Note: the PDK is modified. The flow below ran on IHP SG13G2 with a modified .lib file, in which the cells' delays, pin capacitances and power were randomly rescaled. The results are therefore not those of the original IHP SG13G2. The other PDK files (.lef, .gds, wire RC) are unchanged.

--- config.mk ---
export PLATFORM = ihp-sg13g2
export DESIGN_NAME = program_loader
export DESIGN_NICKNAME = d
export VERILOG_FILES = /design/src/rtl/program_loader.sv
export SDC_FILE = /design/constraint.sdc
export NUM_CORES = 1
export LEC_CHECK = 0
export BUFFER_PORTS_ARGS = -buffer_cell sg13g2_buf_1
export CAP_MARGIN = 20
export CELL_PAD_IN_SITES_DETAIL_PLACEMENT = 1
export CELL_PAD_IN_SITES_GLOBAL_PLACEMENT = 2
export CORE_MARGIN = 22
export CORE_UTILIZATION = 35
export CTS_CLUSTER_DIAMETER = 40
export DETAILED_ROUTE_END_ITERATION = 8
export GPL_TIMING_DRIVEN = 0
export HOLD_SLACK_MARGIN = 0.02
export LIB_FILES = /design/modified/sg13g2_stdcell_typ_1p20V_25C.lib
export PLACE_DENSITY = 0.86
export SYNTH_ARGS = -nofsm -noshare
export SYNTH_HDL_FRONTEND = slang
export SYNTH_SLANG_ARGS = --single-unit
--- constraint.sdc ---
create_clock -name clk -period 3.37 [get_ports clk]
set_clock_uncertainty 0.15 [all_clocks]
set_input_delay 0.5055 -clock clk [delete_from_list [all_inputs] [get_ports clk]]
set_output_delay 0.5055 -clock clk [all_outputs]
set_load 0.05 [all_outputs]
--- src/rtl/program_loader.sv ---
// Boot loader: parses a length/payload/checksum byte stream and writes the payload into RAM from BASE_ADDR.
// Latency: one cycle from each payload byte transfer to its RAM write strobe.
// Backpressure: in_ready is high only while loading; the stream stalls freely via in_valid.
module program_loader #(
    parameter logic [15:0] BASE_ADDR = 16'h0000
) (
    input  logic        clk,
    input  logic        reset,
    input  logic        start,
    input  logic        in_valid,
    input  logic [7:0]  in_data,
    output logic        in_ready,
    output logic        mem_we,
    output logic [15:0] mem_addr,
    output logic [7:0]  mem_din,
    output logic        cpu_hold,
    output logic        busy,
    output logic        done,
    output logic        error
);

    typedef enum logic [2:0] {
        IDLE   = 3'd0,
        HDR_LO = 3'd1,
        HDR_HI = 3'd2,
        DATA   = 3'd3,
        CSUM   = 3'd4,
        DONE   = 3'd5,
        ERROR  = 3'd6
    } state_t;

    state_t      state;
    logic [15:0] len;
    logic [15:0] idx;
    logic [7:0]  sum;

    logic        xfer;
    logic [15:0] hdr_len;
    logic [16:0] end_addr;
    logic        overflow;

    assign in_ready = (state == HDR_LO) || (state == HDR_HI) ||
                      (state == DATA)   || (state == CSUM);
    assign xfer     = in_valid && in_ready;

    // Full length as it will be once the high byte lands; 17 bits so a wrapping image is caught.
    assign hdr_len  = {in_data, len[7:0]};
    assign end_addr = {1'b0, BASE_ADDR} + {1'b0, hdr_len};
    assign overflow = end_addr > 17'h10000;

    always_ff @(posedge clk) begin
        if (reset) begin
            state    <= IDLE;
            len      <= 16'h0000;
            idx      <= 16'h0000;
            sum      <= 8'h00;
            mem_we   <= 1'b0;
            mem_addr <= 16'h0000;
            mem_din  <= 8'h00;
            cpu_hold <= 1'b1;
            busy     <= 1'b0;
            done     <= 1'b0;
            error    <= 1'b0;
        end else begin
            mem_we <= 1'b0;
            case (state)
                IDLE, DONE, ERROR: begin
                    if (start) begin
                        state    <= HDR_LO;
                        idx      <= 16'h0000;
                        sum      <= 8'h00;
                        done     <= 1'b0;
                        error    <= 1'b0;
                        busy     <= 1'b1;
                        cpu_hold <= 1'b1;
                    end
                end
                HDR_LO: begin
                    if (xfer) begin
                        len[7:0] <= in_data;
                        state    <= HDR_HI;
                    end
                end
                HDR_HI: begin
                    if (xfer) begin
                        len[15:8] <= in_data;
                        if (overflow) begin
                            state <= ERROR;
                            error <= 1'b1;
                            busy  <= 1'b0;
                        end else if (hdr_len == 16'h0000) begin
                            state <= CSUM;
                        end else begin
                            state <= DATA;
                        end
                    end
                end
                DATA: begin
                    if (xfer) begin
                        mem_we   <= 1'b1;
                        mem_addr <= BASE_ADDR + idx;
                        mem_din  <= in_data;
                        sum      <= sum + in_data;
                        idx      <= idx + 16'd1;
                        if (idx == len - 16'd1) begin
                            state <= CSUM;
                        end
                    end
                end
                CSUM: begin
                    if (xfer) begin
                        busy <= 1'b0;
                        if (in_data == sum) begin
                            state    <= DONE;
                            done     <= 1'b1;
                            cpu_hold <= 1'b0;
                        end else begin
                            state <= ERROR;
                            error <= 1'b1;
                        end
                    end
                end
                default: begin
                    state <= IDLE;
                    busy  <= 1'b0;
                end
            endcase
        end
    end

endmodule

--- ihp-sg13g2_excerpts/config.mk ---
# Excerpt of ihp-sg13g2/config.mk
# A value set with ?= is a default, which the design's own settings replace.
export DONT_USE_CELLS += \
sg13g2_lgcp_1 \
sg13g2_sighold \
sg13g2_slgcp_1 \
sg13g2_dfrbp_2
export IO_PLACER_V ?= Metal2
export IO_PLACER_H ?= Metal3
export CORE_MARGIN ?= 17.5
export PLACE_DENSITY ?= 0.65
export MIN_ROUTING_LAYER    ?= Metal2
export MAX_ROUTING_LAYER    ?= Metal5
--- ihp-sg13g2_excerpts/tech.lef ---
# Excerpt of ihp-sg13g2/lef/sg13g2_tech.lef
LAYER Metal2
  TYPE ROUTING ;
  DIRECTION VERTICAL ;
  PITCH 0.48 ;
  WIDTH 0.20 ;
END Metal2
LAYER Metal3
  TYPE ROUTING ;
  DIRECTION HORIZONTAL ;
  PITCH 0.42 ;
  WIDTH 0.20 ;
END Metal3
LAYER Metal4
  TYPE ROUTING ;
  DIRECTION VERTICAL ;
  PITCH 0.48 ;
  WIDTH 0.20 ;
END Metal4
LAYER Metal5
  TYPE ROUTING ;
  DIRECTION HORIZONTAL ;
  PITCH 0.42 ;
  WIDTH 0.20 ;
END Metal5
# Excerpt of ihp-sg13g2/lef/sg13g2_stdcell.lef
SITE CoreSite
  CLASS CORE ;
  SIZE 0.48 BY 3.78 ;
END CoreSite
--- ihp-sg13g2_excerpts/setRC.tcl ---
# Excerpt of ihp-sg13g2/setRC.tcl
# kohm/um and pF/um, for estimates until the routed wires are extracted.
set_layer_rc -layer Metal2 -resistance 2.53519E-03 -capacitance 1.69121E-04
set_layer_rc -layer Metal3 -resistance 1.54329E-03 -capacitance 1.82832E-04
set_layer_rc -layer Metal4 -resistance 6.31424E-04 -capacitance 1.66454E-04
set_layer_rc -layer Metal5 -resistance 6.84051E-04 -capacitance 8.57431E-05
set_wire_rc -signal -resistance 2.07259E-03 -capacitance 1.73072E-04
set_wire_rc -clock -resistance 2.48603E-03 -capacitance 1.44812E-04
--- ihp-sg13g2_excerpts/modified/cells.lib ---
/* Modified .lib (not the original IHP SG13G2 values) */
/* Excerpt of the modified library that the flow read. Cells: for some kinds of gate, the type with
   the most total area after synthesis of the first run. Some cells of the worst setup path after
   layout of the first run are included. Delay tables are given for some arcs of that path, cut to
   the rows and columns near its slews and loads. Of an arc's conditions, only those that set its
   delay on the path are kept. The other tables are samples, cut to their first index points.
   Everything else is left out. */
/* /design/modified/sg13g2_stdcell_typ_1p20V_25C.lib (modified) */
library (sg13g2_stdcell_typ_1p20V_25C) {
  delay_model : table_lookup;
  capacitive_load_unit (1,pf);
  leakage_power_unit : "1pW";
  time_unit : "1ns";
  voltage_unit : "1V";
  nom_voltage : 1.2;
  power_lut_template (POWER_7x7ds1) {
    variable_1 : input_transition_time;
    variable_2 : total_output_net_capacitance;
  }
  lu_table_template (TIMING_DELAY_7x7ds1) {
    variable_1 : input_net_transition;
    variable_2 : total_output_net_capacitance;
  }
  power_lut_template (passive_POWER_7x1ds1) {
    variable_1 : input_transition_time;
  }
  cell (sg13g2_a21oi_1) {
    area : 9.072;
    cell_leakage_power : 147.675;
    pin (Y) {
      direction : "output";
      function : "!((A1*A2)+B1)";
      max_capacitance : 0.3;
      timing () {
        related_pin : "A2";
        timing_sense : negative_unate;
        timing_type : combinational;
        cell_rise (TIMING_DELAY_7x7ds1) {
          index_1 ("0.0186, 0.0966, 0.174");
          index_2 ("0.001, 0.0234, 0.039");
          values ( \
            "0.0829677, 0.281541, 0.417965", \
            "0.125518, 0.331652, 0.468289", \
            "0.151205, 0.373689, 0.511641" \
          );
        }
      }
      internal_power () {
        related_pin : "B1";
        rise_power (POWER_7x7ds1) {
          index_1 ("0.0186, 0.0966");
          index_2 ("0.001, 0.0234, 0.039");
          values ( \
            "0.00138901, 0.00166615, 0.00164058", \
            "0.00135219, 0.00151201, 0.00154175" \
          );
        }
      }
    }
    pin (A1) {
      direction : "input";
      capacitance : 0.00220016;
    }
    pin (A2) {
      direction : "input";
      capacitance : 0.00222613;
    }
    pin (B1) {
      direction : "input";
      capacitance : 0.00210115;
    }
  }
  cell (sg13g2_and2_1) {
    area : 9.072;
    cell_leakage_power : 279.348;
    pin (X) {
      direction : "output";
      function : "(A*B)";
      max_capacitance : 0.3;
      timing () {
        related_pin : "B";
        timing_sense : positive_unate;
        timing_type : combinational;
        cell_rise (TIMING_DELAY_7x7ds1) {
          index_1 ("0.174, 0.3294");
          index_2 ("0.001, 0.0234, 0.039");
          values ( \
            "0.11426, 0.180132, 0.220775", \
            "0.142536, 0.210755, 0.251326" \
          );
        }
      }
    }
    pin (A) {
      direction : "input";
      capacitance : 0.00244086;
    }
    pin (B) {
      direction : "input";
      capacitance : 0.00243468;
    }
  }
  cell (sg13g2_buf_1) {
    area : 7.2576;
    cell_leakage_power : 237.182;
    pin (X) {
      direction : "output";
      function : "A";
      max_capacitance : 0.3;
      timing () {
        related_pin : "A";
        timing_sense : positive_unate;
        timing_type : combinational;
        cell_fall (TIMING_DELAY_7x7ds1) {
          index_1 ("0.0186, 0.0966");
          index_2 ("0.001, 0.0234, 0.039");
          values ( \
            "0.0579681, 0.11868, 0.157051", \
            "0.0940294, 0.15635, 0.194794" \
          );
        }
      }
    }
    pin (A) {
      direction : "input";
      capacitance : 0.00212759;
    }
  }
  cell (sg13g2_dfrbpq_1) {
    area : 48.9888;
    cell_leakage_power : 730.038;
    pin (Q) {
      direction : "output";
      function : "IQ";
      max_capacitance : 0.3;
      timing () {
        related_pin : "CLK";
        timing_sense : non_unate;
        timing_type : rising_edge;
        cell_fall (TIMING_DELAY_7x7ds1) {
          index_1 ("0.0186, 0.0966");
          index_2 ("0.001, 0.0234");
          values ( \
            "0.161999, 0.219574", \
            "0.201489, 0.259196" \
          );
        }
      }
    }
    pin (CLK) {
      direction : "input";
      capacitance : 0.00246502;
      internal_power () {
        rise_power (passive_POWER_7x1ds1) {
          index_1 ("0.0186, 0.0966, 0.174");
          values ( \
            "0.0100526, 0.00970106, 0.00972508" \
          );
        }
      }
    }
    pin (D) {
      direction : "input";
      capacitance : 0.00126346;
    }
    pin (RESET_B) {
      direction : "input";
      capacitance : 0.00452713;
    }
    ff (IQ,IQN) {
      clear : "RESET_B'";
      clocked_on : "CLK";
      next_state : "D";
    }
  }
  cell (sg13g2_inv_1) {
    area : 5.4432;
    cell_leakage_power : 137.977;
    pin (Y) {
      direction : "output";
      function : "!(A)";
      max_capacitance : 0.3;
      timing () {
        related_pin : "A";
        timing_sense : negative_unate;
        timing_type : combinational;
        cell_rise (TIMING_DELAY_7x7ds1) {
          index_1 ("0.0186, 0.0966, 0.174");
          index_2 ("0.001, 0.0234");
          values ( \
            "0.0310527, 0.128194", \
            "0.0601484, 0.192342", \
            "0.0746835, 0.243155" \
          );
        }
      }
    }
    pin (A) {
      direction : "input";
      capacitance : 0.0028101;
    }
  }
  cell (sg13g2_mux2_1) {
    area : 18.144;
    cell_leakage_power : 298.07;
    pin (X) {
      direction : "output";
      function : "(!S*A0)+(S*A1)";
      max_capacitance : 0.3;
      timing () {
        related_pin : "A0";
        timing_sense : positive_unate;
        timing_type : combinational;
        cell_rise (TIMING_DELAY_7x7ds1) {
          index_1 ("0.0186, 0.0966");
          index_2 ("0.001, 0.0234");
          values ( \
            "0.0762072, 0.144328", \
            "0.110464, 0.178905" \
          );
        }
      }
    }
    pin (A0) {
      direction : "input";
      capacitance : 0.00280836;
    }
    pin (A1) {
      direction : "input";
      capacitance : 0.00291346;
    }
    pin (S) {
      direction : "input";
      capacitance : 0.00510081;
    }
  }
  cell (sg13g2_nand2_1) {
    area : 7.2576;
    cell_leakage_power : 116.994;
    pin (Y) {
      direction : "output";
      function : "!(A*B)";
      max_capacitance : 0.3;
      internal_power () {
        related_pin : "B";
        rise_power (POWER_7x7ds1) {
          index_1 ("0.0186, 0.0966");
          index_2 ("0.001, 0.0234");
          values ( \
            "0.00170715, 0.00183627", \
            "0.00157364, 0.00171714" \
          );
        }
      }
    }
    pin (A) {
      direction : "input";
      capacitance : 0.00210673;
    }
    pin (B) {
      direction : "input";
      capacitance : 0.00217403;
    }
  }
  cell (sg13g2_nand3b_1) {
    area : 12.7008;
    pin (Y) {
      direction : "output";
      function : "!(!A_N*B*C)";
      max_capacitance : 0.3;
      timing () {
        related_pin : "A_N";
        timing_sense : positive_unate;
        timing_type : combinational;
        cell_fall (TIMING_DELAY_7x7ds1) {
          index_1 ("0.0186, 0.0966, 0.174");
          index_2 ("0.001, 0.0234");
          values ( \
            "0.126406, 0.355335", \
            "0.178797, 0.407757", \
            "0.211039, 0.440122" \
          );
        }
      }
    }
    pin (A_N) {
      direction : "input";
      capacitance : 0.00162247;
    }
    pin (B) {
      direction : "input";
      capacitance : 0.00217036;
    }
    pin (C) {
      direction : "input";
      capacitance : 0.00218258;
    }
  }
  cell (sg13g2_nor2_1) {
    area : 7.2576;
    cell_leakage_power : 154.238;
    pin (Y) {
      direction : "output";
      function : "!(A+B)";
      max_capacitance : 0.3;
      timing () {
        related_pin : "B";
        timing_sense : negative_unate;
        timing_type : combinational;
        cell_rise (TIMING_DELAY_7x7ds1) {
          index_1 ("0.0186, 0.0966, 0.174, 0.3294");
          index_2 ("0.001, 0.0234");
          values ( \
            "0.0361526, 0.171242", \
            "0.0594847, 0.207252", \
            "0.0720877, 0.241178", \
            "0.0892873, 0.300763" \
          );
        }
      }
    }
    pin (A) {
      direction : "input";
      capacitance : 0.00304068;
    }
    pin (B) {
      direction : "input";
      capacitance : 0.00291906;
    }
  }
  cell (sg13g2_o21ai_1) {
    area : 9.072;
    cell_leakage_power : 246.948;
    pin (Y) {
      direction : "output";
      function : "!((A1+A2)*B1)";
      max_capacitance : 0.3;
      timing () {
        related_pin : "A1";
        timing_sense : negative_unate;
        timing_type : combinational;
        cell_rise (TIMING_DELAY_7x7ds1) {
          index_1 ("0.0186, 0.0966, 0.174");
          index_2 ("0.001, 0.0234");
          values ( \
            "0.0601573, 0.201264", \
            "0.0858135, 0.230429", \
            "0.102496, 0.255389" \
          );
        }
      }
    }
    pin (A1) {
      direction : "input";
      capacitance : 0.00340527;
    }
    pin (A2) {
      direction : "input";
      capacitance : 0.00337401;
    }
    pin (B1) {
      direction : "input";
      capacitance : 0.00324173;
    }
  }
  cell (sg13g2_or2_1) {
    area : 9.072;
    cell_leakage_power : 243.577;
    pin (X) {
      direction : "output";
      function : "(A+B)";
      max_capacitance : 0.3;
      timing () {
        related_pin : "A";
        timing_sense : positive_unate;
        timing_type : combinational;
        cell_rise (TIMING_DELAY_7x7ds1) {
          index_1 ("0.0186, 0.0966, 0.174");
          index_2 ("0.001, 0.0234");
          values ( \
            "0.076095, 0.16516", \
            "0.126266, 0.216038", \
            "0.158621, 0.249566" \
          );
        }
      }
    }
    pin (A) {
      direction : "input";
      capacitance : 0.00204906;
    }
    pin (B) {
      direction : "input";
      capacitance : 0.00190661;
    }
  }
  cell (sg13g2_tiehi) {
    area : 7.2576;
    cell_leakage_power : 114.39;
    pin (L_HI) {
      direction : "output";
      function : "1";
    }
  }
  cell (sg13g2_xnor2_1) {
    area : 14.5152;
    cell_leakage_power : 270.726;
    pin (Y) {
      direction : "output";
      function : "!(A^B)";
      max_capacitance : 0.3;
    }
    pin (A) {
      direction : "input";
      capacitance : 0.00505961;
    }
    pin (B) {
      direction : "input";
      capacitance : 0.00457948;
    }
  }
  cell (sg13g2_xor2_1) {
    area : 14.5152;
    pin (X) {
      direction : "output";
      function : "(A^B)";
      max_capacitance : 0.3;
      timing () {
        related_pin : "B";
        timing_sense : positive_unate;
        timing_type : combinational;
        when : "!A";
        cell_fall (TIMING_DELAY_7x7ds1) {
          index_1 ("0.174, 0.3294, 0.6408");
          index_2 ("0.001, 0.0234");
          values ( \
            "0.220164, 0.325641", \
            "0.269886, 0.38051", \
            "0.335384, 0.457261" \
          );
        }
      }
    }
    pin (A) {
      direction : "input";
      capacitance : 0.00517074;
    }
    pin (B) {
      direction : "input";
      capacitance : 0.00462205;
    }
  }
}
(results with the modified .lib)
## Word-level counts from Yosys, hierarchy flattened

Index checks and enable logic that the tools add are counted.

- Input port bits: 12
- Logic and storage cells: 89
- Register bits after elaboration: 72
- Bits in latches: 0
- RAM bits: 0
- Memory bits (read-only): 0
- Output and inout port bits: 30
- Memories: 0

- Div/mod/pow operators: 0
- Multiply operators: 0
- Shifts and indexed selects: 0
- Muxes and demuxes: 34
- Bitwise logic cells: 2
- Add/sub/neg operators: 3
- Order comparisons: 1
- Reduce and logical (&&, ||, !) cells: 20
- Eq/ne operators: 17

Operators with widths:

| cell | count |
|---|---|
| $mux W16 | 2 |
| $pmux W16 S2 | 1 |
| $mux W3 | 8 |
| $gt A16 B17 Y1 const B | 1 |
| $add A16 B1 Y16 const B | 1 |
| $eq A16 B16 Y1 | 1 |
| $logic_not A16 Y1 | 1 |
| $mux W8 | 2 |
| $pmux W8 S2 | 1 |
| $sub A16 B1 Y16 const B | 1 |
| $pmux W3 S5 | 1 |
| $mux W1 | 14 |
| $ne A2 B2 Y1 const B | 7 |
| $reduce_and A6 Y1 | 2 |
| $eq A3 B3 Y1 const B | 3 |
| $add A8 B8 Y8 | 1 |
| $eq A8 B8 Y1 | 1 |
| $eq A3 B2 Y1 const B | 2 |
| $reduce_and A2 Y1 | 3 |
| $reduce_and A5 Y1 | 1 |
| $ne A2 B1 Y1 const B | 2 |
| $pmux W1 S2 | 2 |
| $pmux W1 S4 | 1 |
| $reduce_and A4 Y1 | 1 |
| other kinds (12) | 17 |

## Longest topological paths before layout

Gate-level depths: netlist of the first run.

- Word-level depth: 7
- Depth in mapped cells: 10
- Mapped depth without buffers: 7

## Worst setup path after synthesis of the first run

OpenSTA, ideal clock, no wires.

- Path type: input-to-reg
- Start: in in_valid
- End: reg idx[4]
- Arrival time: 1,824 ps
- Stages on the path: 10
- Buffers on the path: 3
- Required time: 3,089 ps
- Setup time: 131 ps
- Setup slack: 1,265 ps
- Cells stage by stage: buf_1 nand3b_1 a21oi_1 a21o_1 buf_2 and2_1 buf_2 nand4_1 xor2_1 nor2_1

- Word-level cells in the longest chain between the ends: 3

RTL lines:

| element | RTL line | RTL |
|---|---|---|
| from (decl) | 10 | `input logic in_valid,` |
| $logic_and A1 B1 Y1 | 44 | `assign xfer = in_valid && in_ready;` |
| $ne A2 B2 Y1 (no line) | - |  |
| $reduce_and A3 Y1 (no line) | - |  |
| to (signal assigned) | 104 | `idx <= idx + 16'd1;` |
| to (decl) | 34 | `logic [15:0] idx;` |

No other way between the ends.
A chain may end at the register's enable or synchronous reset.

## Worst setup path after layout of the first run

- Start: reg state[1]
- End: reg idx[4]

- Word-level cells in the longest chain between the ends: 7
- Elaborated cells on any way between the ends: 17
- Classes of those cells: eq/ne: 8; mux: 1; reduce/logical: 8

RTL lines:

| element | RTL line | RTL |
|---|---|---|
| from (decl) | 32 | `state_t state;` |
| from (signal assigned) | 53 | `state <= IDLE;` |
| from (signal assigned) | 69 | `state <= HDR_LO;` |
| from (signal assigned) | 81 | `state <= HDR_HI;` |
| $eq A3 B1 Y1 / $eq A3 B2 Y1 (equally long branches) | 42 | `assign in_ready = (state == HDR_LO) \|\| (state == HDR_HI) \|\|` |
| $logic_or A1 B1 Y1 (2 in a row) | 42 |  |
| $logic_or A1 B1 Y1 | 43 | `(state == DATA) \|\| (state == CSUM);` |
| $logic_and A1 B1 Y1 | 44 |  |
| $ne A2 B2 Y1 (no line) | - |  |
| $reduce_and A3 Y1 (no line) | - |  |

Parallel ways exist; a longest one is shown, timed or not.

## Use of the excerpt's cells after synthesis of the first run

Cells by type:

| library cell | count | area (sq um) |
|---|---|---|
| dfrbpq_1 | 72 | 3,527.2 |
| nand2_1 | 103 | 747.5 |
| a21oi_1 | 67 | 607.8 |
| buf_1 | 45 | 326.6 |
| nor2_1 | 42 | 304.8 |
| o21ai_1 | 26 | 235.9 |
| xnor2_1 | 16 | 232.2 |
| xor2_1 | 15 | 217.7 |
| and2_1 | 13 | 117.9 |
| mux2_1 | 6 | 108.9 |
| inv_1 | 16 | 87.1 |
| nand3b_1 | 5 | 63.5 |
| or2_1 | 6 | 54.4 |
| tiehi | 1 | 7.3 |
| types not in the excerpt (19) | 135 | 1,521.8 |
| total | 568 | 8,160.6 |

## Slew, load and delay along the final worst setup path of the first run

Extracted parasitics: loads include the wires, and delays are computed at the effective capacitance, not at the whole load.

- Path type: reg-to-reg
- Clock arrival at the launching flip-flop: 0.3302 ns

Arc by arc:

| library cell | pins | edge in and out | wire delay to the input (ns) | input slew (ns) | fanout | output load (pF) | arc delay (ns) |
|---|---|---|---|---|---|---|---|
| dfrbpq_1 | CLK->Q | rise->fall | 0.0000 | 0.0309 | 1 | 0.0046 | 0.1774 |
| buf_2 | A->X | fall->fall | 0.0000 | 0.0251 | 3 | 0.0152 | 0.0914 |
| buf_1 | A->X | fall->fall | 0.0002 | 0.0388 | 8 | 0.0337 | 0.1532 |
| nand3b_1 | A_N->Y | fall->fall | 0.0010 | 0.1210 | 1 | 0.0036 | 0.2161 |
| a21oi_1 | A2->Y | fall->rise | 0.0000 | 0.1094 | 2 | 0.0078 | 0.1933 |
| a21o_1 | B1->X | rise->rise | 0.0001 | 0.1559 | 1 | 0.0037 | 0.1684 |
| buf_2 | A->X | rise->rise | 0.0000 | 0.0502 | 2 | 0.0194 | 0.1094 |
| buf_1 | A->X | rise->rise | 0.0002 | 0.0553 | 8 | 0.0608 | 0.2578 |
| and2_1 | B->X | rise->rise | 0.0018 | 0.2766 | 1 | 0.0034 | 0.1403 |
| buf_2 | A->X | rise->rise | 0.0000 | 0.0321 | 7 | 0.0328 | 0.1221 |
| nand4_1 | D->Y | rise->fall | 0.0008 | 0.0836 | 1 | 0.0050 | 0.2274 |
| xor2_1 | B->X | fall->fall | 0.0000 | 0.1880 | 1 | 0.0035 | 0.2364 |
| nor2_1 | B->Y | fall->rise | 0.0000 | 0.1149 | 1 | 0.0033 | 0.0782 |

- Arrival time: 2.5059 ns
- Required time: 3.4172 ns
- Setup slack: 0.9112 ns

(results with the modified .lib)
==> key figures, run 1 <==
STA
  • Slew headroom: between 80% and 90%
  • Setup WS post-layout: just over 900 ps
  • Final TNS setup: 0 ps
  • Period utilization: 73.0%
  • Fin Hold WS: 197 ps
  • Fin. Hold Viols: 0
  • Finish-stage setup viols: 0
  • Actual slew at the worst max-slew pin: ~440 ps
  • RSZ-0062 raised after global routing: no
  • Max-fanout violation count: 1
  • Min cycle time layout: about 2500 ps
  • F_max: ~410 MHz
  • Final number of max-transition violations: 0

Logic synthesis
  • Top_reg_cell synth: dfrbpq_1
  • Mux cell area share after synthesis: 1.33%
  • Largest family of logic cells by synthesized area: simple AND/OR/NAND/NOR gates
  • Compound-Gate Fraction of Synth Area: between 10% and 20%
  • Synth top area share: 43.2%
  • Top post-synthesis cells by count: nand2_1 (103), dfrbpq_1 (72), a21oi_1 (67)
  • Synth unique cells: 33
  • Synth Cell Area: between 8000 and 9000 um^2
  • Top-count cell post-synth: nand2_1
  • Synth area leaders: dfrbpq_1 (43%), nand2_1 (9.2%), a21oi_1 (7.4%)
  • Simple-gate portion of the synthesized area: between 20% and 30%
  • Synthesized area per cell: ~14 um^2
  • Ys Warns: 1
  • XOR/XNOR share of the synthesized area: under 10%
  • Area leader, netlist: dfrbpq_1
  • Register area share after synthesis: 43.2%
  • Mapped Cells: approximately 570
  • Flops & latches, synth: 72

Cells and area
  • Fin area: between 9000 and 10000 um^2
  • Fill cell total of the finished layout: between 1500 and 2000
  • FF/Latch Area: ~3500 um^2
  • Layout cell share with drive strength beyond 1: under 10%
  • N_diodes: 0
  • Area of the multi-input gates: between 4000 and 5000 um^2
  • Final nets: around 730
  • Area delta synth->final: 21.9%

Global routing
  • Initial antenna violation count: 0
  • First-pass GRT wire length: roughly 32 mm
  • Total gr overflow: 0
  • Vias in the first global route: 4405
  • Maximum number of pins on one net before global-route repair: 17
  • Total Routing Usage GR: under 10%

Route
  • Detailed Routing Iterations Pass 1: 4
  • DRT iter0 DRCs: about 270
  • Total Wirelength: roughly 21 mm
  • DR vias/cell: approximately 6.0
  • ANT nets after route: 0
  • # DRC: 0
  • Wire per inst: 28.8 um
  • Via count: about 4300

CTS
  • Hold_buf cts: 0
  • CTS tree: built
  • H-tree levels: 4
  • Clk buf depth: 2
  • Post-cts sizing count: 0
  • Skew-Pair Late Insertion Delay: about 330 ps
  • Clk slew on worst S/H paths: ~30 ps
  • Setup bufs post-CTS: 0
  • Root buf cell: buf_8
  • CTS sink count: 72
  • Total CTS buffers: 17

Status
  • Status: complete, but fails checks
  • Violated checks: fanout limit

Worst setup path
  • WP data required: between 3000 and 4000 ps
  • CP peak stage delay: roughly 260 ps
  • Max FO, Critical Path: 8
  • Most frequent cell on the critical path: buf_2
  • CP delay by family, top: buffers and inverters
  • Endpoint type of the worst setup path: register
  • WP buf/inv: 5
  • CP startpoint kind: register
  • CP cell instances: buf_2, buf_1, nand3b_1, a21oi_1, a21o_1, buf_2, buf_1, and2_1, buf_2, nand4_1, xor2_1, nor2_1
  • Critical path startpoint: state[1]
  • Crit path DAT: 2510 ps
  • Reg2reg start: state[1]
  • CP max stage cell: buf_1
  • Crit path kind: reg -> reg

Floorplanning
  • Die footprint: 38700 um^2
  • Chip width: around 200 um
  • TAP cells: 0
  • Core area: around 23000 um^2
  • Num rows: 40
  • Ports: 42
  • Initial core utilization: 35.5%
  • Die H: around 200 um

Power and ir drop
  • Peak VDD IR: around 11000 uV
  • Int Pwr: ~0.0021 W
  • PwrDens: 280 nW/um^2
  • Switch Pwr: 0.000678 W
  • Switching share of power: 24.4%
  • Comb power frac: roughly a fifth
  • Leak: 1530 nW
  • Share of power burned in registers: 40.7%
  • Clk network pwr share: slightly below 40%
  • Final Power: ~0.0028 W

Placement
  • Post-DP HPWL: about 16 mm
  • Port bufs: 31
  • GPL Wtd Cong: ~0.50
  • Placement Cell Area: about 9100 um^2
  • Place WS: 609 ps

Job
  • Max-cap violations: 0

Min path
  • Hold wc startpoint: error
  • Class of the worst hold path: reg -> reg
-- through the flow --
stage                     utilization (%)  cells
after floorplan                         -    639
after global placement               38.7    670
after detailed placement             39.7    701
after CTS                            43.2    726
after global routing                 43.2    726
final                                43.2    726
-- tightest hold or removal path: cells and delay by family (launching register included) --
family	cells	cell delay, ps
AO/OA/AOI/OAI	1	70
buffers and inverters	1	40
flip-flops	1	180
-- final timing paths --
kind / end / slack, ps / cells after the start
worst max-delay path: idx[4] / 910 / 12
worst min-delay path: error / 200 / 2
worst max register to register: idx[4] / 910 / 12
worst min register to register: error / 200 / 2
-- power groups by stage --
stage          Combinational (W)  Clock [W]  Sequential (W)
4_1_cts                 0.000547    0.00112         0.00113
5_1_grt                 0.000610    0.00117         0.00114
2_1_floorplan           0.000349          0         0.00116
6_report                0.000548    0.00110         0.00113
3_3_place_gp            0.000493          0         0.00114
3_5_place_dp            0.000543          0         0.00114
-- placed cells by master, fill, tap and decap left out, drive strengths merged, types with 16 or more instances in the layout --
cell / netlist / routed
buf: 56 / 143
nand2: 103 / 103
dfrbpq: 72 / 72
tiehi: 1 / 72
a21oi: 67 / 67
nor2: 42 / 42
o21ai: 26 / 26
nor2b: 18 / 18
nand3: 17 / 17
xnor2: 16 / 16
inv: 16 / 16
-- cells by family (layout without fill, tap and decap cells) --
logic type      count (synthesis)  in the layout
buf+inv                        72            159
compound gates                126            126
xor+xnor                       31             31
mux                             6              6
other cells                     1             72
flops                          72             72
simple gates                  260            260
-- registers in the layout (all words and copies together), names as in the netlist --
signal    cells
idx          16
len          16
mem_addr     16
mem_din       8
sum           8
state         3
busy          1
cpu_hold      1
done          1
error         1
mem_we        1
-- metal layers --
layer   global-route usage, %  vias up  wire (um)
Metal1                      -     2223          -
Metal2                   20.1     2015      11800
Metal3                   10.9       83       8520
Metal4                 0.0115        0        557
Metal5                      0        -          0
-- area by class of cell --
class / instances / area share, %
sequential: 72 / 35.5
timing repair buffer: 62 / 4.52
clock buffer: 25 / 8.26
tie: 72 / 5.25
inverter: 16 / 0.875
buffer: 56 / 4.94
multi-input combinational: 423 / 40.7
No activity file was read; power rests on OpenSTA's default activity.
==> run 2, diff against run 1 <==
Settings changed: ABC_AREA set to 1, CORE_UTILIZATION 35 to 34, PLACE_DENSITY 0.86 to 0.88.
Clock period 3.37 ns to 2.2 ns, I/O delays scaled along.
(results with the modified .lib)
==> run 2 against run 1 <==
The run ends with fanout limit, setup timing unresolved. Synthesized cell count down 9.9%. Sequential share of layout area up 1.1 points. Combinational power rose to 3.1 times the previous value. Total power up 90%. Fmax up 11%. Critical endpoint is now sum[7].
==> key figures, run 2 <==
Power and ir drop
  • Comb power frac: 32.4% (+13 points)
  • Leak: 1300 nW (-15%)
  • Peak VDD IR: 4650 uV (-56%)
  • Clk network pwr share: 31.6% (-8.0 points)
  • Share of power burned in registers: 36.0% (-4.7 points)
  • Int Pwr: 0.00370 W (+76%)
  • Switching share of power: 30.1% (+5.7 points)
  • Switch Pwr: 0.00159 W (+130%)
  • PwrDens: 545 nW/um^2 (+95%)

Cells and area
  • Area of the multi-input gates: 3340 um^2 (-17%)
  • Biggest regs: idx (16), len (16), mem_addr (16)
  • Final nets: 729 (-0.41%)
  • Fin area: 9700 um^2 (-2.5%)
  • Most common library cell in the layout ignoring fill and taps: buf_1
  • Area delta synth->final: 34.1%
  • Layout cell share with drive strength beyond 1: 18.1% (+13 points)
  • Fill cell total of the finished layout: 1533 (-8.0%)
  • FF/Latch Area: 3540 um^2 (+0.46%)
  • N_diodes: 0 (unchanged)
  • Most frequent cells in the layout: buf_1 (119), nor2_1 (86), tiehi (72)
  • Non-filler cells, final: 723 (-0.41%)

Floorplanning
  • Die footprint: 36000 um^2 (-6.8%)
  • Num rows: 38 (-5.0%)
  • TAP cells: 0 (unchanged)
  • Core area: 20900 um^2 (-9.2%)
  • Ports: 42 (unchanged)
  • Initial core utilization: 34.6% (-0.85 points)
  • Die H: 190 um (-3.5%)
  • Chip width: 190 um (-3.5%)

Status
  • Violated checks: fanout limit, setup timing
  • Status: complete, but fails checks

Worst setup path
  • CP startpoint kind: register
  • Crit path kind: reg -> reg
  • Endpoint type of the worst setup path: register
  • WP data required: 2240 ps (-1180 ps)
  • Crit path DAT: 2240 ps (-270 ps)
  • Max FO, Critical Path: 3 (-5)

STA
  • Fin Hold WS: 172 ps (-24.9 ps)
  • Max-fanout violation count: 1 (unchanged)
  • Min cycle time layout: 2210 ps (-253 ps)
  • Slew headroom: 87.9% (+5.5 points)
  • Final number of max-transition violations: 0 (unchanged)
  • Final TNS setup: -5.80 ps (-5.80 ps)
  • Fin. Hold Viols: 0 (unchanged)
  • Actual slew at the worst max-slew pin: 304 ps (-138 ps)
  • Period utilization: 100% (+27 points)
  • Finish-stage setup viols: 1 (+1)
  • Setup WS post-layout: -5.80 ps (-917 ps)
  • RSZ-0062 raised after global routing: yes
  • F_max: 453 MHz (+11%)

Route
  • ANT nets after route: 0 (unchanged)
  • Wire per inst: 26.0 um (-9.7%)
  • Via count: 4057 (-6.1%)
  • DRT iter0 DRCs: 166 (-39%)
  • Detailed Routing Iterations Pass 1: 4 (unchanged)
  • Total Wirelength: 18.8 mm (-10%)
  • # DRC: 0 (unchanged)
  • DR vias/cell: 5.61 (-5.7%)

CTS
  • CTS tree: built
  • Clk buf depth: 2 (unchanged)
  • Root buf cell: buf_8
  • Total CTS buffers: 17 (unchanged)
  • Skew-Pair Late Insertion Delay: 340 ps (about the same)
  • Clk slew on worst S/H paths: 30 ps (about the same)
  • Hold_buf cts: 0 (unchanged)
  • CTS sink count: 72 (unchanged)
  • H-tree levels: 4 (unchanged)

Logic synthesis
  • Top_reg_cell synth: dfrbpq_1
  • Mapped Cells: 512 (-9.9%)
  • Synth area leaders: dfrbpq_1 (49%), nor2_1 (11%), o21ai_1 (8.3%)
  • Synthesized area per cell: 14.1 um^2 (-1.7%)
  • Register area share after synthesis: 48.8% (+5.6 points)
  • Synth top area share: 48.8% (+5.6 points)
  • Top-count cell post-synth: nor2_1
  • Top post-synthesis cells by count: nor2_1 (112), dfrbpq_1 (72), o21ai_1 (66)
  • Synth unique cells: 26 (-21%)
  • Synth Cell Area: 7230 um^2 (-11%)
  • Flops & latches, synth: 72 (unchanged)
  • Area leader, netlist: dfrbpq_1
  • Ys Warns: 1 (unchanged)

Global routing
  • Total Routing Usage GR: 6.90% (-0.58 points)
  • Maximum number of pins on one net before global-route repair: 17 (unchanged)
  • First-pass GRT wire length: 27.6 mm (-15%)
  • Initial antenna violation count: 0 (unchanged)
  • Vias in the first global route: 4100 (-6.9%)
  • Total gr overflow: 0 (unchanged)

Placement
  • Placement Cell Area: 8150 um^2 (-11%)
  • GPL Wtd Cong: 0.510 (+1.8%)
  • Place WS: -399 ps (-1010 ps)
  • Port bufs: 39 (+26%)
  • Cell count after placement: 639 (-8.8%)
  • Post-DP HPWL: 13.7 mm (-16%)

Job
  • Max-cap violations: 0 (unchanged)

Min path
  • Class of the worst hold path: in -> reg
==> run 2: timing repair <==
item,CTS,global route
gates resized for setup,19,60
setup buffers,40,25
pin swaps,25,39
setup endpoints to repair,35,39
==> run 2: per-layer routing <==
metal   global-route usage (%)  vias to the layer above  part of all wire [%]  wire [um]
Metal5                       0                        -                     0          0
Metal1                       -                     2100                     -          -
Metal4                   0.249                        0                   5.0        945
Metal2                    17.4                     1846                    53       9950
Metal3                    10.8                      111                    42       7920
==> run 2: cells by family after synthesis <==
kind of cell | after synthesis | share of synthesized area, %
and+or+nand+nor | 209 | 24.9
AOI/OAI and AO/OA | 137 | 17.6
buffers and inverters | 87 | 7.35
DFF | 72 | 48.8
xor gates and xnor gates | 6 | 1.20
other | 1 | 0.100
==> run 2: final cells by class <==
cell class                      count  share of cell area (%)
Sequential cell                    72                    36.5
Multi-Input combinational cell    352                    34.5
Timing Repair Buffer              115                    9.26
Clock buffer                       25                    8.48
Tie cell                           72                    5.39
Inverter                           65                    3.80
Buffer                             22                    2.06
==> run 2: path summary, 6_finish.rpt <==
path | from | end | slack [ps] | cells past startpoint
setup reg to reg | sum[1] | sum[7] | -6 | 17
hold reg to reg | error | error | 170 | 2
hold / removal | reset | done | 170 | 2
setup / recovery | sum[1] | sum[7] | -6 | 17
==> run 2: critical path, stage by stage (launching register included) <==
cell	delay (ps)
dfrbpq_2	200
xor2_1	230
nand3_1	170
buf_2	140
o21ai_1	50
and2_1	120
a21oi_2	70
nor2_2	100
a21oi_2	80
nor2_2	100
nor2_2	60
o21ai_1	190
nor2_2	100
nor2_2	60
nor2_2	40
nor3_2	100
nor2b_1	50
nor2_1	50
==> run 2: power by group through the flow <==
stage	clock, W	combinational [W]	sequential (W)
2_1_floorplan	0	0.000781	0.00201
3_3_place_gp	0	0.00120	0.00191
3_5_place_dp	0	0.00129	0.00191
4_1_cts	0.00169	0.00146	0.00190
5_1_grt	0.00176	0.00189	0.00192
6_report	0.00167	0.00171	0.00191
==> run 2: metrics by stage <==
step / power [W] / util, %
2_1_floorplan: 0.00279 / -
4_1_cts: 0.00506 / 44.7
3_3_place_gp: 0.00311 / 38.4
5_1_grt: 0.00557 / 46.4
3_5_place_dp: 0.00320 / 39.0
6_report: 0.00529 / 46.4
==> run 3, diff against run 2 <==
Settings changed: CORE_UTILIZATION 34 to 35, CTS_BUF_LIST set to sg13g2_buf_8, PLACE_DENSITY 0.88 to 0.9, SKIP_LAST_GASP set to 1.
(results with the modified .lib)
==> run 3 against run 2 <==
The run ends with fanout limit unresolved. Via count fell by 4.2%. Sequential share of layout area up 2.2 points. Total power down 17%. Final cell count decreased by 1.7%. Count of clock-buffer cells in the layout decreased by 8. Cell area down 5.8%. Utilization shrank 0.91 points. Fmax increased by 2.4%. Combinational power down 9%. Register-to-register slack improved by 50 ps. First-iteration DRC count is 6.6% lower. Largest cell class unchanged.
==> key figures, run 3 (synthesized netlist as in run 2, its figures left out) <==
Status
  • Status: complete, but fails checks
  • Violated checks: fanout limit

Cells and area
  • Non-filler cells, final: 711 (-1.7%)
  • Most frequent cells in the layout: buf_1 (112), nor2_1 (93), tiehi (72)
  • Core Util, Final: 45.5% (-0.91 points)
  • Most common library cell in the layout ignoring fill and taps: buf_1
  • Biggest regs: idx (16), len (16), mem_addr (16)
  • Fill cell total of the finished layout: 1510 (-1.5%)
  • Final nets: 717 (-1.6%)
  • Area of the multi-input gates: 3300 um^2 (-1.3%)
  • Layout cell share with drive strength beyond 1: 14.6% (-3.5 points)
  • N_diodes: 0 (unchanged)
  • Area delta synth->final: 26.3%
  • FF/Latch Area: 3540 um^2 (-0.10%)

STA
  • Slew headroom: 88.2% (+0.32 points)
  • F_max: 464 MHz (+2.4%)
  • Actual slew at the worst max-slew pin: 296 ps (-7.91 ps)
  • Fin. Hold Viols: 0 (unchanged)
  • Setup WS post-layout: 46.3 ps (+52.1 ps)
  • Final number of max-transition violations: 0 (unchanged)
  • Fin Hold WS: 178 ps (+6.41 ps)
  • Min cycle time layout: 2150 ps (-52.1 ps)
  • RSZ-0062 raised after global routing: yes
  • Period utilization: 97.9% (-2.4 points)
  • Finish-stage setup viols: 0 (-1)
  • Max-fanout violation count: 1 (unchanged)

Worst setup path
  • FF-to-FF setup slack: 50 ps (+50 ps)
  • CP max stage cell: dfrbpq_2
  • Reg2reg start: len[1]
  • Critical path startpoint: len[1]
  • Crit path kind: reg -> reg
  • R2r worst-path depth: 15 (-2)
  • Most frequent cell on the critical path: nor3_2
  • WP data required: 2170 ps (-70 ps)
  • Crit path DAT: 2120 ps (-120 ps)
  • CP cell instances: nor3_2, nand2_2, nor4_2, nand2_2, nor4_2, nand2_2, nor3_2, nand2b_2, o21ai_1, o21ai_1, nor3_2, nor2_2, nor2_2, nor2_2, nor3_2
  • CP Depth: 15 (-2)
  • CP startpoint kind: register
  • Worst reg2reg path endpoint: state[2]
  • CP peak stage delay: 200 ps (-30 ps)
  • WP buf/inv: 0 (-1)
  • CP delay by family, top: simple AND/OR/NAND/NOR gates
  • Endpoint type of the worst setup path: register
  • Crit path to: state[2]
  • Max FO, Critical Path: 3 (unchanged)

Global routing
  • Maximum number of pins on one net before global-route repair: 17 (unchanged)
  • Total Routing Usage GR: 6.77% (-0.13 points)
  • Vias in the first global route: 3913 (-4.6%)
  • Total gr overflow: 0 (unchanged)
  • Initial antenna violation count: 0 (unchanged)
  • First-pass GRT wire length: 26.9 mm (-2.6%)

Placement
  • Port bufs: 39 (unchanged)
  • GPL Wtd Cong: 0.501 (-1.8%)
  • Cell count after placement: 639 (unchanged)
  • Post-DP HPWL: 13.4 mm (-2.2%)
  • Place WS: -462 ps (-62.3 ps)

Min path
  • Hold depth: 2 (unchanged)
  • Class of the worst hold path: reg -> reg

Floorplanning
  • Core area: 20100 um^2 (-3.9%)
  • Initial core utilization: 36.0% (+1.4 points)
  • Die footprint: 35200 um^2 (-2.2%)
  • Ports: 42 (unchanged)
  • Chip width: 188 um (-1.1%)
  • Num rows: 37 (-2.6%)
  • Die H: 188 um (-1.1%)
  • TAP cells: 0 (unchanged)

Route
  • # DRC: 0 (unchanged)
  • DR vias/cell: 5.46 (-2.6%)
  • Wire per inst: 24.9 um (-4.5%)
  • Via count: 3885 (-4.2%)
  • Total Wirelength: 17.7 mm (-6.1%)
  • Detailed Routing Iterations Pass 1: 4 (unchanged)
  • DRT iter0 DRCs: 155 (-6.6%)
  • ANT nets after route: 0 (unchanged)

CTS
  • Clk buf depth: 2 (unchanged)
  • CTS tree: built
  • Hold_buf cts: 0 (unchanged)
  • H-tree levels: 4 (unchanged)
  • Total CTS buffers: 17 (unchanged)
  • CTS sink count: 72 (unchanged)
  • Clk slew on worst S/H paths: 30 ps (about the same)
  • Root buf cell: buf_8
  • Skew-Pair Late Insertion Delay: 250 ps (-90 ps)

Power and ir drop
  • Final Power: 0.00442 W (-17%)
  • Peak VDD IR: 6190 uV (+33%)
  • Leak: 1240 nW (-5.0%)
  • PwrDens: 483 nW/um^2 (-11%)

Job
  • Max-cap violations: 0 (unchanged)
-- run 3: cell types whose count changed in the layout (fill, tap and decap cells not counted), moves of 3 or more --
cell | before | now
nor2_2 | 34 | 27
nor2b_2 | 4 | 1
nor2_1 | 86 | 93
buf_16 | 16 | 0
buf_8 | 4 | 18
nor2b_1 | 6 | 9
buf_2 | 18 | 9
inv_1 | 57 | 66
buf_1 | 119 | 112
-- run 3: how the worst min path moves through the flow --
stage,start,end,slack [ps]
final,error,error,180
after global routing,in_data[1],len[1],200
after CTS,error,error,180
after detailed placement,error,error,170
after global placement,error,error,160
after floorplan,idx[4],idx[4],160
-- run 3: layout make-up --
| type | count | share of cell area [%] |
|---|---|---|
| clock inverter | 8 | 0.477 |
| multi-input combinational | 352 | 36.1 |
| clock buffer | 17 | 4.39 |
| inverter | 65 | 4.01 |
| sequential | 72 | 38.7 |
| tie | 72 | 5.72 |
| buffer | 22 | 1.99 |
| timing repair buffer | 103 | 8.54 |
-- run 3: stage by stage --
step | area, um^2 | TNS [ps]
6_report | 9140 | 0
5_1_grt | 9140 | -697
4_1_cts | 8850 | -21.2
3_5_place_dp | 8150 | -9040
3_3_place_gp | 8030 | -4370
2_1_floorplan | 7750 | 0
-- run 3: worst register-to-register path, stage delays in order, from the launching register on --
cell and delay, ps:
dfrbpq_2 200, nor3_2 120, nand2_2 130, nor4_2 130
nand2_2 150, nor4_2 190, nand2_2 140, nor3_2 170
nand2b_2 110, o21ai_1 60, o21ai_1 70, nor3_2 140
nor2_2 70, nor2_2 80, nor2_2 50, nor3_2 60
-- run 3: repair_timing --
item | in CTS | in global routing
hold endpoints to repair | 0 | 0
pin swaps | 23 | 33
gates resized for setup | 21 | 37
setup buffers | 26 | 21
endpoints found under the setup margin | 35 | 34
-- run 3: where the power goes --
group | switching [W] | internal [W]
registers | 0.0000817 | 0.00182
logic | 0.00101 | 0.000536
clock network | 0.000357 | 0.000607
-- run 3: routing by layer --
metal	vias to the layer above	wire [um]	share of wire [%]	global-route usage, %
Metal1	2073	-	-	-
Metal2	1760	9910	56	17.4
Metal3	52	7450	42	10.5
Metal4	0	317	1.8	0
Metal5	-	0	0	0
